File: src/rtl/ahb2_sram_slv.sv
// AHB2 slave bridging one decoder port onto a single-port, byte-writable synchronous SRAM.
// Zero-wait reads/writes; one stall when a read address phase lands on a write data phase.
module ahb2_sram_slv #(
   parameter int unsigned ADDR_WIDTH     = 32,
   parameter int unsigned DATA_WIDTH     = 32,
   parameter int unsigned MEM_ADDR_WIDTH = 10
) (
   input  logic                      hclk,
   input  logic                      hreset_n,
   input  logic                      hsel,
   input  logic [ADDR_WIDTH-1:0]     haddr,
   input  logic [1:0]                htrans,
   input  logic                      hwrite,
   input  logic [2:0]                hsize,
   input  logic [2:0]                hburst,
   input  logic [3:0]                hprot,
   input  logic [DATA_WIDTH-1:0]     hwdata,
   input  logic                      hready_in,
   output logic [DATA_WIDTH-1:0]     hrdata,
   output logic                      hready,
   output logic [1:0]                hresp,
   output logic                      mem_cs,
   output logic                      mem_we,
   output logic [DATA_WIDTH/8-1:0]   mem_be,
   output logic [MEM_ADDR_WIDTH-1:0] mem_addr,
   output logic [DATA_WIDTH-1:0]     mem_wdata,
   input  logic [DATA_WIDTH-1:0]     mem_rdata
);

   localparam int unsigned BE_W   = DATA_WIDTH / 8;
   localparam int unsigned BYTE_W = $clog2(BE_W);
   localparam int unsigned HI_LSB = BYTE_W + MEM_ADDR_WIDTH;

   localparam logic [1:0] RESP_OKAY  = 2'b00;
   localparam logic [1:0] RESP_ERROR = 2'b01;

   typedef enum logic [2:0] {
      S_IDLE,
      S_WR,
      S_RDS,
      S_RD,
      S_ERR1,
      S_ERR2
   } state_e;

   state_e                    state_q, state_d;
   logic [MEM_ADDR_WIDTH-1:0] addr_q, addr_d;
   logic [BE_W-1:0]           be_q, be_d;
   logic [DATA_WIDTH-1:0]     hrdata_q, hrdata_d;
   logic                      hready_q, hready_d;
   logic [1:0]                hresp_q, hresp_d;

   logic                      acc_c;
   logic                      illegal_c;
   logic [ADDR_WIDTH-1:0]     align_mask_c;
   logic [31:0]               off_c;
   logic [31:0]               nbytes_c;
   logic [BE_W-1:0]           be_c;
   logic                      unused_ok;

   assign unused_ok = ^{hburst, hprot};

   // Address-phase decode: legality and byte-lane mask of the offered transfer
   always_comb begin
      align_mask_c = (ADDR_WIDTH'(1) << hsize) - ADDR_WIDTH'(1);
      illegal_c    = (32'(hsize) > BYTE_W)
                   | (|(haddr & align_mask_c))
                   | (|(haddr >> HI_LSB));
      off_c        = 32'(haddr[BYTE_W-1:0]);
      nbytes_c     = 32'd1 << hsize;
      be_c         = '0;
      for (int unsigned i = 0; i < BE_W; i++) begin
         be_c[i] = (i >= off_c) && (i < off_c + nbytes_c);
      end
   end

   // Next-state, SRAM strobes and registered response
   always_comb begin
      state_d   = state_q;
      addr_d    = addr_q;
      be_d      = be_q;
      hrdata_d  = hrdata_q;
      mem_cs    = 1'b0;
      mem_we    = 1'b0;
      mem_be    = '0;
      mem_addr  = '0;
      mem_wdata = hwdata;
      acc_c     = hsel & htrans[1] & hready_in;

      case (state_q)
         S_WR: begin
            mem_cs   = 1'b1;
            mem_we   = 1'b1;
            mem_be   = be_q;
            mem_addr = addr_q;
         end
         S_RDS: begin
            mem_cs   = 1'b1;
            mem_be   = be_q;
            mem_addr = addr_q;
            state_d  = S_RD;
         end
         S_RD:    hrdata_d = mem_rdata;
         S_ERR1:  state_d  = S_ERR2;
         default: ;
      endcase

      if (state_q inside {S_IDLE, S_WR, S_RD, S_ERR2}) begin
         state_d = S_IDLE;
         if (acc_c) begin
            if (illegal_c) begin
               state_d = S_ERR1;
            end else begin
               addr_d = haddr[BYTE_W +: MEM_ADDR_WIDTH];
               be_d   = be_c;
               if (hwrite) begin
                  state_d = S_WR;
               end else if (state_q == S_WR) begin
                  // SRAM port busy with the write: park the read for one cycle
                  state_d = S_RDS;
               end else begin
                  mem_cs   = 1'b1;
                  mem_be   = be_c;
                  mem_addr = haddr[BYTE_W +: MEM_ADDR_WIDTH];
                  state_d  = S_RD;
               end
            end
         end
      end

      hready_d = !((state_d == S_RDS) || (state_d == S_ERR1));
      hresp_d  = ((state_d == S_ERR1) || (state_d == S_ERR2)) ? RESP_ERROR : RESP_OKAY;
   end

   always_ff @(posedge hclk or negedge hreset_n) begin
      if (!hreset_n) begin
         state_q  <= S_IDLE;
         addr_q   <= '0;
         be_q     <= '0;
         hrdata_q <= '0;
         hready_q <= 1'b1;
         hresp_q  <= RESP_OKAY;
      end else begin
         state_q  <= state_d;
         addr_q   <= addr_d;
         be_q     <= be_d;
         hrdata_q <= hrdata_d;
         hready_q <= hready_d;
         hresp_q  <= hresp_d;
      end
   end

   // Read data flows straight from the SRAM in RD and is held afterwards
   assign hrdata = (state_q == S_RD) ? mem_rdata : hrdata_q;
   assign hready = hready_q;
   assign hresp  = hresp_q;

endmodule

File: config.mk
export PLATFORM = asap7
export DESIGN_NAME = ahb2_sram_slv
export DESIGN_NICKNAME = d
export VERILOG_FILES = /design/src/rtl/ahb2_sram_slv.sv
export SDC_FILE = /design/constraint.sdc
export NUM_CORES = 1
export LEC_CHECK = 0
export BUFFER_PORTS_ARGS = -buffer_cell BUFx2_ASAP7_75t_R
export CAP_MARGIN = 20
export CORE_ASPECT_RATIO = 2
export CORE_MARGIN = 1
export CORE_UTILIZATION = 45
export CORNER = TC
export CTS_CLUSTER_SIZE = 14
export DETAILED_ROUTE_END_ITERATION = 10
export PLACE_DENSITY = 0.82
export SLEW_MARGIN = 40
export SYNTH_ARGS = -nofsm -noshare
export SYNTH_HDL_FRONTEND = slang
export SYNTH_SLANG_ARGS = --single-unit
File: constraint.sdc
# times in ps, capacitances in fF
create_clock -name hclk -period 680 [get_ports hclk]
set_input_delay 170 -clock hclk [delete_from_list [all_inputs] [get_ports hclk]]
set_output_delay 170 -clock hclk [all_outputs]
set_load 2 [all_outputs]
==> metrics.md, run 1 <==
| Metric | Value |
|---|---|
| Biggest area contributors in the synthesized netlist | DFFASRHQNx1 (47%), NAND2x1 (8.1%), BUFx2 (8.0%), OA21x2 (8.0%), AND4x1 (3.7%) |
| CP Launch Type | input port |
| Post-route design area | 51.9 sq um |
| Leading post-synthesis cells by instance count | DFFASRHQNx1 (51), BUFx2 (45), NAND2x1 (38) |
| Number of setup violations in the final report | 0 |
| Total of warnings raised by yosys | 1 |
| Worst min-delay path class | reg -> reg |
| Number of I/O port buffers | 122 |
| Vias per std cell | 5.78 |
| Overall Power | 0.151 mW |
| CTS Sinks | 51 |
| Num CTS Buffers | 5 |
| Core Region | 88.6 sq um |
| Sequential cell area fraction in the yosys report | 47.3% |
| CTS tree | done |
| RSZ-0062 raised after global routing | false |
| Total Neg Setup Slack | 0 ps |
| Clock latency on the worst-skew pair | 57 ps |
| Final wirelength | 871 microns |
| Gp weighted congestion | 0.542 |
| Synthesized area divided by synthesized cell count | 0.140 sq um |
| Top FF cell, synth | DFFASRHQNx1 |
| CP Class | in -> out |
| Clock Skew | 3.58 ps |
| Chip height | 15.5 microns |
| Post-route fraction of the period consumed by the critical path | 86.2% |
| Crit path max fanout | 20 |
| DP Area | 51.2 sq um |
| Combinational family with the most area after synthesis | simple AND/OR/NAND/NOR gates |
| Flip-flop and latch count after synthesis | 51 |
| CP Cell Sequence | BUFx2 -> OR4x1 -> OR5x1 -> NOR3x1 -> BUFx3 -> NAND3x2 -> OAI21x1 -> BUFx2 |
| Via total after detailed routing | 3013 |
| Wire length on M4 | 101 microns |
| Worst setup EP type | primary output |
| HPWL reported at the end of detailed placement | 691 microns |
| Headroom to the max-slew limit | 46.9% |
| Library cell occupying the most area in the post-synthesis netlist | DFFASRHQNx1 |
| Mapped Area | 40.9 sq um |
| DIE WIDTH | 8.74 microns |
| Worst-Margin Slew | 170 ps |
| Post-CTS setup-driven buffer insertion count | 0 |
| I/O Pins | 196 |
| Count of unique library cells instantiated by Yosys | 29 |
| Area share of the largest cell type after synthesis | 47.3% |
| Root buf cell | BUFx4 |
| Post-route worst hold slack | 59.2 ps |
| Synthesized-area fraction occupied by adder cells | 0% |
| DRC violations left | 0 |
| Via count of the first global-routing pass | 3114 |
| Die Area | 135 sq um |
| Post-CTS Hold Fix Bufs | 0 |
| Final Hold Violating Endpoints | 0 |
| Maximum ir drop on the vdd rail | 1.46 mV |
| Grt ovf | 0 |
| Area fraction in compound gates after synthesis | 20.0% |
| Share of post-route cells with drive strength above 1 | 44.7% |
| Post-DR wirelength/cell | 1.67 microns |
| Post-cts sizing count | 0 |
| Master of the slowest instance on the critical path | OR5x1 |
| GRT Util Overall | 8.01% |
| Required time at the worst-slack endpoint | 510 ps |
| First-pass GRT wire length | 1.42 mm |
| Number of standard-cell rows in the floorplan | 49 |
| Simple-gate share of the synthesized area | 20.3% |
| Instance count of the mapped netlist | 291 |
| Dpl ws | 94.7 ps |
| Top Metal Used | M6 |
| Power Density | 2920 mW/mm^2 |
| Most numerous cell in the Yosys netlist | DFFASRHQNx1 |
| Clock-pin slew on the worst setup and hold paths | 27 ps |
| Final critical-path required period | 586 ps |
| DR WL M3 | 438 microns |
| Detailed Routing Iterations Pass 1 | 4 |
| Post-route worst setup slack | 93.6 ps |
| Arrival time of data at the critical path endpoint | 416 ps |
| Reported leakage power | 40.1 nW |
| Initial DRC Count | 29 |
| Final max-slew violation count | 0 |
| Maximum achievable frequency | 1710 MHz |
| Area growth syn-to-layout | 26.9% |
| H-tree levels | 2 |
| Pin count of the biggest net entering global routing | 52 |
| Routed length on M2 | 246 microns |
| Xor/xnor cell area share of the yosys netlist | 0% |
| Remaining antenna violation count | 0 |
| Layout net count | 536 |
| CP dominant cell by count | BUFx2 |
| Outcome | completed |
| Max-cap check violation count | 0 |
| Initial Utilization | 46.1% |
| Ant diodes | 0 |
| Max Buffers Root-to-Sink | 2 |
| Slowest cell delay on critical path | 53 ps |
| Asr flop ratio synth | 100% |
[cells by family after synthesis]
kind of cell / Yosys count
simple gates: 88
buf+inv: 73
other cells: 2
compound gates: 77
flops: 51
[worst paths after layout]
check                                     startpoint                      to  slack [ps]  cells after the start
worst max-delay path                       haddr[28]                  mem_cs          94                      8
min in group asynchronous                   hreset_n   addr_q[3]$_DFFE_PN0P_         130                      1
max in group asynchronous                   hreset_n        hready$_DFF_PN1_         474                      1
worst min-delay path             be_q[1]$_DFFE_PN0P_     be_q[1]$_DFFE_PN0P_          59                      1
worst max register to register  state_q[2]$_DFF_PN0_  hrdata_q[29]$_DFF_PN0_         347                      5
worst min register to register   be_q[1]$_DFFE_PN0P_     be_q[1]$_DFFE_PN0P_          59                      1
[through the flow]
stage | utilization (%) | cells
6_report | 58.6 | 521
5_1_grt | 58.6 | 521
4_1_cts | 58.6 | 521
3_5_place_dp | 57.8 | 514
3_3_place_gp | 57.8 | 514
2_1_floorplan | - | 341
[placed cells by master (no fill, tap or decap), types with 5 or more instances in the layout]
cell type / instances
DFFASRHQNx1: 51
NOR2x1: 15
AO21x1: 15
TIEHIx1: 51
NAND2x1: 38
AND4x1: 15
AOI21x1: 6
INVx1: 22
BUFx4: 5
BUFx2: 122
AO21x2: 14
OA21x2: 32
[critical path, delay by kind of cell]
kind	cells	cell delay, ps
compound gates	1	20
buf+inv	3	81
simple gates	4	142
[final cells by class]
class	instances	area (sq um)
clock inverters	1	0.0729
repair buffers	126	9.32
fillers	446	36.7
inverters	22	0.962
well taps	98	2.86
flip-flops and latches	51	19.3
tie cells	52	2.27
multi-input cells	165	16.5
clock buffers	6	0.583
[sequential cells by signal, summed over array words and instances (netlist names)]
signal / flops
be_q: 4
hrdata_q: 32
hresp: 1
hready: 1
addr_q: 10
state_q: 3
[report_power, final]
part / leakage, nW / internal, mW / switching, mW / total, mW
sequential: 7.62 / 0.0563 / 0.00316 / 0.0595
combinational: 31.7 / 0.0218 / 0.0278 / 0.0496
clock: 0.742 / 0.0155 / 0.0267 / 0.0422
total: 40.1 / 0.0937 / 0.0576 / 0.151
[per-layer routing]
layer / global-route usage, % / vias up
M1: - / 1144
M2: 13.9 / 1535
M3: 16.4 / 203
M4: 3.81 / 117
M5: 5.25 / 14
M6: 0.339 / 0
M7: 0 / -
Power figures use the tool's default switching activity.
==> inputs of run 2 (changes only) <==
--- a/config.mk
+++ b/config.mk
@@ -7,7 +7,7 @@
 export LEC_CHECK = 0
 export BUFFER_PORTS_ARGS = -buffer_cell BUFx2_ASAP7_75t_R
 export CAP_MARGIN = 20
-export CORE_ASPECT_RATIO = 2
+export CORE_ASPECT_RATIO = 0.7
 export CORE_MARGIN = 1
 export CORE_UTILIZATION = 45
 export CORNER = TC
==> constraint.sdc (replaced) <==
# times in ps, capacitances in fF
create_clock -name hclk -period 590 [get_ports hclk]
set_input_delay 147.5 -clock hclk [delete_from_list [all_inputs] [get_ports hclk]]
set_output_delay 147.5 -clock hclk [all_outputs]
set_load 2 [all_outputs]
==> metrics.md, run 2 (synthesized netlist as in run 1, its figures left out) <==
| Metric | Value |
|---|---|
| Outcome | completed |
| End-of-flow core utilization | 57.3% (-1.3 points) |
| CTS Sinks | 51 (unchanged) |
| Post-DR wirelength/cell | 1.78 microns (+6.8%) |
| CP Launch Type | input port |
| Post-cts sizing count | 0 (unchanged) |
| Largest regs | hrdata_q (32), addr_q (10), be_q (4) |
| Total Neg Setup Slack | 0 ps (unchanged) |
| Reg2reg setup slack | 297 ps (-50 ps) |
| Grt ovf | 0 (unchanged) |
| Master of the slowest instance on the critical path | AND4x2 |
| Start point of the worst min-delay path | be_q[3]$_DFFE_PN0P_ |
| DRC violations left | 0 (unchanged) |
| HPWL reported at the end of detailed placement | 665 microns (-3.8%) |
| Worst setup EP type | primary output |
| CP Cell Sequence | BUFx2 -> OR4x1 -> OR5x1 -> NOR3x1 -> AND4x2 -> AO21x2 -> BUFx2 |
| Vias per std cell | 6.52 (+13%) |
| RSZ-0062 raised after global routing | false |
| Routing usage on M4 | 5.02% (+1.2 points) |
| Number of setup violations in the final report | 0 (unchanged) |
| Reported leakage power | 40.3 nW (+0.53%) |
| Die Area | 134 sq um (-1.3%) |
| Clock latency on the worst-skew pair | 59 ps (about the same) |
| I/O Pins | 196 (unchanged) |
| Cell depth of the worst hold path | 1 (unchanged) |
| Share of post-route cells with drive strength above 1 | 44.9% (+0.26 points) |
| Power Density | 3530 mW/mm^2 (+21%) |
| Most used cells in the layout excluding fill and tap cells | BUFx2 (121), DFFASRHQNx1 (51), TIEHIx1 (51) |
| Pin count of the biggest net entering global routing | 52 (unchanged) |
| Headroom to the max-slew limit | 44.8% (-2.0 points) |
| Chip height | 9.97 microns (-36%) |
| CTS tree | done |
| Core Region | 88.8 sq um (+0.23%) |
| Post-CTS setup-driven buffer insertion count | 0 (unchanged) |
| Initial DRC Count | 25 (-14%) |
| Via count of the first global-routing pass | 2970 (-4.6%) |
| Post-route fraction of the period consumed by the critical path | 92.4% |
| Arrival time of data at the critical path endpoint | 397 ps (-19 ps) |
| Max-cap check violation count | 0 (unchanged) |
| Number of standard-cell rows in the floorplan | 29 (-41%) |
| Clock Skew | 3.81 ps (+0.232 ps) |
| Most used routing layer | M2 |
| Most common cell after layout, fill and taps aside | BUFx2 |
| CP Class | in -> out |
| Initial Utilization | 46.0% (-0.11 points) |
| Maximum ir drop on the vdd rail | 1.38 mV (-5.5%) |
| Buffers & Inverters on Critical Path | 2 (-1) |
| Detailed Routing Iterations Pass 1 | 2 (-2) |
| DIE WIDTH | 13.4 microns (+53%) |
| Slowest cell delay on critical path | 65 ps (+12 ps) |
| Worst reg2reg path startpoint | state_q[2]$_DFF_PN0_ |
| Maximum achievable frequency | 1840 MHz |
| Via total after detailed routing | 3151 (+4.6%) |
| Reg-to-Reg End | hrdata_q[23]$_DFF_PN0_ |
| Num CTS Buffers | 5 (unchanged) |
| Number of I/O port buffers | 122 (unchanged) |
| R2R cell count | 5 (unchanged) |
| Max FFs per register | 32 (unchanged) |
| Final critical-path required period | 545 ps |
| GRT M2 Usage | 17.5% (+3.6 points) |
| H-tree levels | 2 (unchanged) |
| Final max-slew violation count | 0 (unchanged) |
| Register with the most flip-flops | hrdata_q |
| Ant diodes | 0 (unchanged) |
| First-pass GRT wire length | 1.37 mm (-3.7%) |
| Worst-Margin Slew | 176 ps (+6.50 ps) |
| Required time at the worst-slack endpoint | 443 ps (-68 ps) |
| Area growth syn-to-layout | 24.5% |
| Crit path max fanout | 14 (-30%) |
| Final Hold Violating Endpoints | 0 (unchanged) |
| Hold worst-path end | be_q[3]$_DFFE_PN0P_ |
| Top delay family on crit path | simple AND/OR/NAND/NOR gates |
| Layout net count | 537 (+0.19%) |
| CP dominant cell by count | BUFx2 |
| Clock-pin slew on the worst setup and hold paths | 30 ps (+4 ps) |
| Global-route M3 utilization | 13.8% (-2.5 points) |
| Remaining antenna violation count | 0 (unchanged) |
| Root buf cell | BUFx4 |
| Max Buffers Root-to-Sink | 2 (unchanged) |
| Worst min-delay path class | reg -> reg |
| GRT Util Overall | 7.90% (-0.12 points) |
| Post-CTS Hold Fix Bufs | 0 (unchanged) |
| Gp weighted congestion | 0.556 (+2.5%) |
| Final wirelength | 862 microns (-1.0%) |
| Overall Power | 0.180 mW (+19%) |
[run 2: how the worst max path moves through the flow]
stage                   start     endpoint  slack (ps)  depth (start not counted)
global placement    haddr[28]  mem_addr[6]          45                          7
floorplan           haddr[28]  mem_addr[3]          96                          6
finish              haddr[28]  mem_addr[8]          45                          7
detailed placement  haddr[28]  mem_addr[8]          44                          7
CTS                 haddr[28]  mem_addr[8]          44                          7
global route        haddr[28]  mem_addr[8]          38                          7
[run 2: routing by layer]
metal  routed length (microns)  part of all wire (%)  vias to the layer above
M7                           0                     0                        -
M6                           3                  0.35                        0
M5                          42                   4.9                       24
M4                         145                    17                       84
M3                         356                    41                      267
M2                         314                    36                     1630
M1                           -                     -                     1146
[run 2: power by group]
| part | total (mW) | switching, mW | internal (mW) |
|---|---|---|---|
| clock network | 0.0536 | 0.0351 | 0.0185 |
| logic | 0.0577 | 0.0325 | 0.0252 |
| registers | 0.0683 | 0.00348 | 0.0649 |
[run 2: final cells by class]
class                      instances  area [sq um]
clock buffer                       5         0.510
clock inverter                     3         0.292
fill                             470          37.9
inverter                          22         0.962
multi-input combinational        165          16.5
sequential                        51          19.3
tap                               58          1.69
tie                               52          2.27
timing repair buffer             127          9.35
[run 2: metrics by stage]
stage | cells | setup WS [ps] | cell area (sq um) | hold slack, ps
finish | 483 | 45.1 | 50.9 | 58.6
global route | 483 | 37.6 | 50.9 | 59.6
CTS | 483 | 43.6 | 50.9 | 58.9
detailed placement | 475 | 44.0 | 50.1 | 60.1
global placement | 475 | 44.8 | 50.1 | 60.1
floorplan | 341 | 96.0 | 43.1 | 58.3
==> inputs of run 3 (changes only) <==
--- a/config.mk
+++ b/config.mk
@@ -5,15 +5,15 @@
 export SDC_FILE = /design/constraint.sdc
 export NUM_CORES = 1
 export LEC_CHECK = 0
+export ABC_AREA = 0
 export BUFFER_PORTS_ARGS = -buffer_cell BUFx2_ASAP7_75t_R
 export CAP_MARGIN = 20
 export CORE_ASPECT_RATIO = 0.7
 export CORE_MARGIN = 1
-export CORE_UTILIZATION = 45
+export CORE_UTILIZATION = 25
 export CORNER = TC
 export CTS_CLUSTER_SIZE = 14
 export DETAILED_ROUTE_END_ITERATION = 10
-export PLACE_DENSITY = 0.82
 export SLEW_MARGIN = 40
 export SYNTH_ARGS = -nofsm -noshare
 export SYNTH_HDL_FRONTEND = slang
==> metrics.md, run 3 (synthesized netlist as in run 1, its figures left out) <==
| Metric | Value |
|---|---|
| Layout net count | 537 (unchanged) |
| CTS tree | done |
| Core Region | 160 sq um (+81%) |
| Required time at the worst-slack endpoint | 443 ps (about the same) |
| Max-cap check violation count | 0 (unchanged) |
| Initial DRC Count | 76 (+200%) |
| Maximum achievable frequency | 1850 MHz (+0.89%) |
| Number of I/O port buffers | 122 (unchanged) |
| Root buf cell | BUFx4 |
| Worst min-delay path class | reg -> reg |
| Largest regs | hrdata_q (32), addr_q (10), be_q (4) |
| Number of setup violations in the final report | 0 (unchanged) |
| Arrival time of data at the critical path endpoint | 393 ps (-5 ps) |
| Headroom to the max-slew limit | 46.5% (+1.6 points) |
| Routed length on M2 | 369 microns (+18%) |
| Final Hold Violating Endpoints | 0 (unchanged) |
| Via total after detailed routing | 3113 (-1.2%) |
| First-pass GRT wire length | 1.46 mm (+6.6%) |
| Pin count of the biggest net entering global routing | 51 (-1.9%) |
| Master of the slowest instance on the critical path | DFFASRHQNx1 |
| End-of-flow core utilization | 32.2% (-25 points) |
| RSZ-0062 raised after global routing | false |
| Gp weighted congestion | 0.553 (-0.58%) |
| Area growth syn-to-layout | 26.4% |
| GRT Util Overall | 5.19% (-2.7 points) |
| Die Area | 219 sq um (+64%) |
| Wire length on M4 | 147 microns (+1.4%) |
| Total Neg Setup Slack | 0 ps (unchanged) |
| Final critical-path required period | 540 ps (-4.80 ps) |
| Ant diodes | 0 (unchanged) |
| Buffers & Inverters on Critical Path | 3 (+1) |
| Maximum ir drop on the vdd rail | 0.855 mV (-38%) |
| Top delay family on crit path | buffers and inverters |
| # fillers | 741 (+58%) |
| Worst setup EP type | primary output |
| DR WL M3 | 358 microns (+0.56%) |
| Post-CTS setup-driven buffer insertion count | 0 (unchanged) |
| Detailed Routing Iterations Pass 1 | 3 (+1) |
| Outcome | completed |
| Post-cts sizing count | 0 (unchanged) |
| DRC violations left | 0 (unchanged) |
| Remaining antenna violation count | 0 (unchanged) |
| Reported leakage power | 40.7 nW (+1.1%) |
| Most used cells in the layout excluding fill and tap cells | BUFx2 (122), DFFASRHQNx1 (51), TIEHIx1 (51) |
| CTS Sinks | 51 (unchanged) |
| Power Density | 3570 mW/mm^2 (+1.2%) |
| Post-route fraction of the period consumed by the critical path | 91.5% (-0.81 points) |
| CP Launch Type | flop |
| Number of standard-cell rows in the floorplan | 39 (+34%) |
| Final max-slew violation count | 0 (unchanged) |
| Share of post-route cells with drive strength above 1 | 44.9% (unchanged) |
| Register with the most flip-flops | hrdata_q |
| H-tree levels | 2 (unchanged) |
| Max FFs per register | 32 (unchanged) |
| Slowest cell delay on critical path | 88 ps (+24 ps) |
| Worst-Margin Slew | 171 ps (-5.14 ps) |
| Initial Utilization | 25.5% (-21 points) |
| Final wirelength | 935 microns (+8.5%) |
| Crit. Startpoint | state_q[2]$_DFF_PN0_ |
| Post-DR wirelength/cell | 1.86 microns (+4.2%) |
| Vias per std cell | 6.19 (-5.1%) |
| Max Buffers Root-to-Sink | 2 (unchanged) |
| Crit path max fanout | 50 (+36) |
| CP Class | reg -> out |
| HPWL reported at the end of detailed placement | 732 microns (+10%) |
| Clock Skew | 2.89 ps (-0.920 ps) |
| Post-CTS Hold Fix Bufs | 0 (unchanged) |
| Via count of the first global-routing pass | 2905 (-2.2%) |
| Clock latency on the worst-skew pair | 59 ps (about the same) |
| CP Cell Sequence | INVx1 -> OR3x1 -> BUFx10 -> NAND2x1 -> OA21x2 -> BUFx2 |
| Start point of the worst min-delay path | be_q[1]$_DFFE_PN0P_ |
| Clock-pin slew on the worst setup and hold paths | 28 ps (-2 ps) |
| Worst reg2reg path startpoint | state_q[2]$_DFF_PN0_ |
| Grt ovf | 0 (unchanged) |
| Num CTS Buffers | 5 (unchanged) |
| DIE WIDTH | 17.3 microns (+29%) |
| Most common cell after layout, fill and taps aside | BUFx2 |
| I/O Pins | 196 (unchanged) |
| Chip height | 12.7 microns (+27%) |
[run 3: path summary, 6_finish.rpt]
path | to | slack [ps] | cells after the start
setup / recovery | hrdata[2] | 50 | 6
hold / removal | be_q[1]$_DFFE_PN0P_ | 59 | 1
setup reg to reg | hrdata_q[8]$_DFF_PN0_ | 263 | 5
hold reg to reg | be_q[1]$_DFFE_PN0P_ | 59 | 1
max in group asynchronous | hrdata_q[26]$_DFF_PN0_ | 390 | 2
min in group asynchronous | hrdata_q[11]$_DFF_PN0_ | 94 | 1
[run 3: where the power goes]
group | leakage [nW] | switching [mW] | total (mW) | internal, mW
logic | 32.0 | 0.0325 | 0.0578 | 0.0252
registers | 7.62 | 0.00366 | 0.0686 | 0.0649
clock network | 1.11 | 0.0340 | 0.0583 | 0.0243
[run 3: layer usage]
layer,up-vias,part of all wire [%],GRT usage [%]
M1,1146,-,-
M2,1614,39,11.9
M3,248,38,8.22
M4,87,16,3.50
M5,18,6.2,2.23
M6,0,0.21,0.281
M7,-,0,0
[run 3: cell type report]
type,instances,area (sq um),area share (%)
sequential,51,19.3,37.4
multi-input combinational,165,16.5,31.9
timing repair buffer,127,9.45,18.3
tap,78,2.27,4.40
tie,52,2.27,4.40
inverter,22,0.962,1.86
clock buffer,6,0.714,1.38
clock inverter,2,0.175,0.339
[run 3: through the flow]
step	instances	total power, mW	hold WS (ps)	cell area, sq um	setup slack, ps
3_3_place_gp	495	0.128	59.8	50.8	51.6
4_1_cts	503	0.188	59.0	51.7	49.8
6_report	503	0.185	58.9	51.7	49.9
5_1_grt	503	0.193	60.5	51.7	36.2
3_5_place_dp	495	0.129	60.3	50.8	50.6
2_1_floorplan	341	0.114	58.3	43.1	96.0
[run 3: worst register-to-register path: cells and delay by family, from the launching register on]
| kind | cells | stage delay (ps) |
|---|---|---|
| DFF | 1 | 88 |
| buffers and inverters | 2 | 82 |
| AOI/OAI and AO/OA | 1 | 26 |
| and+or+nand+nor | 2 | 115 |
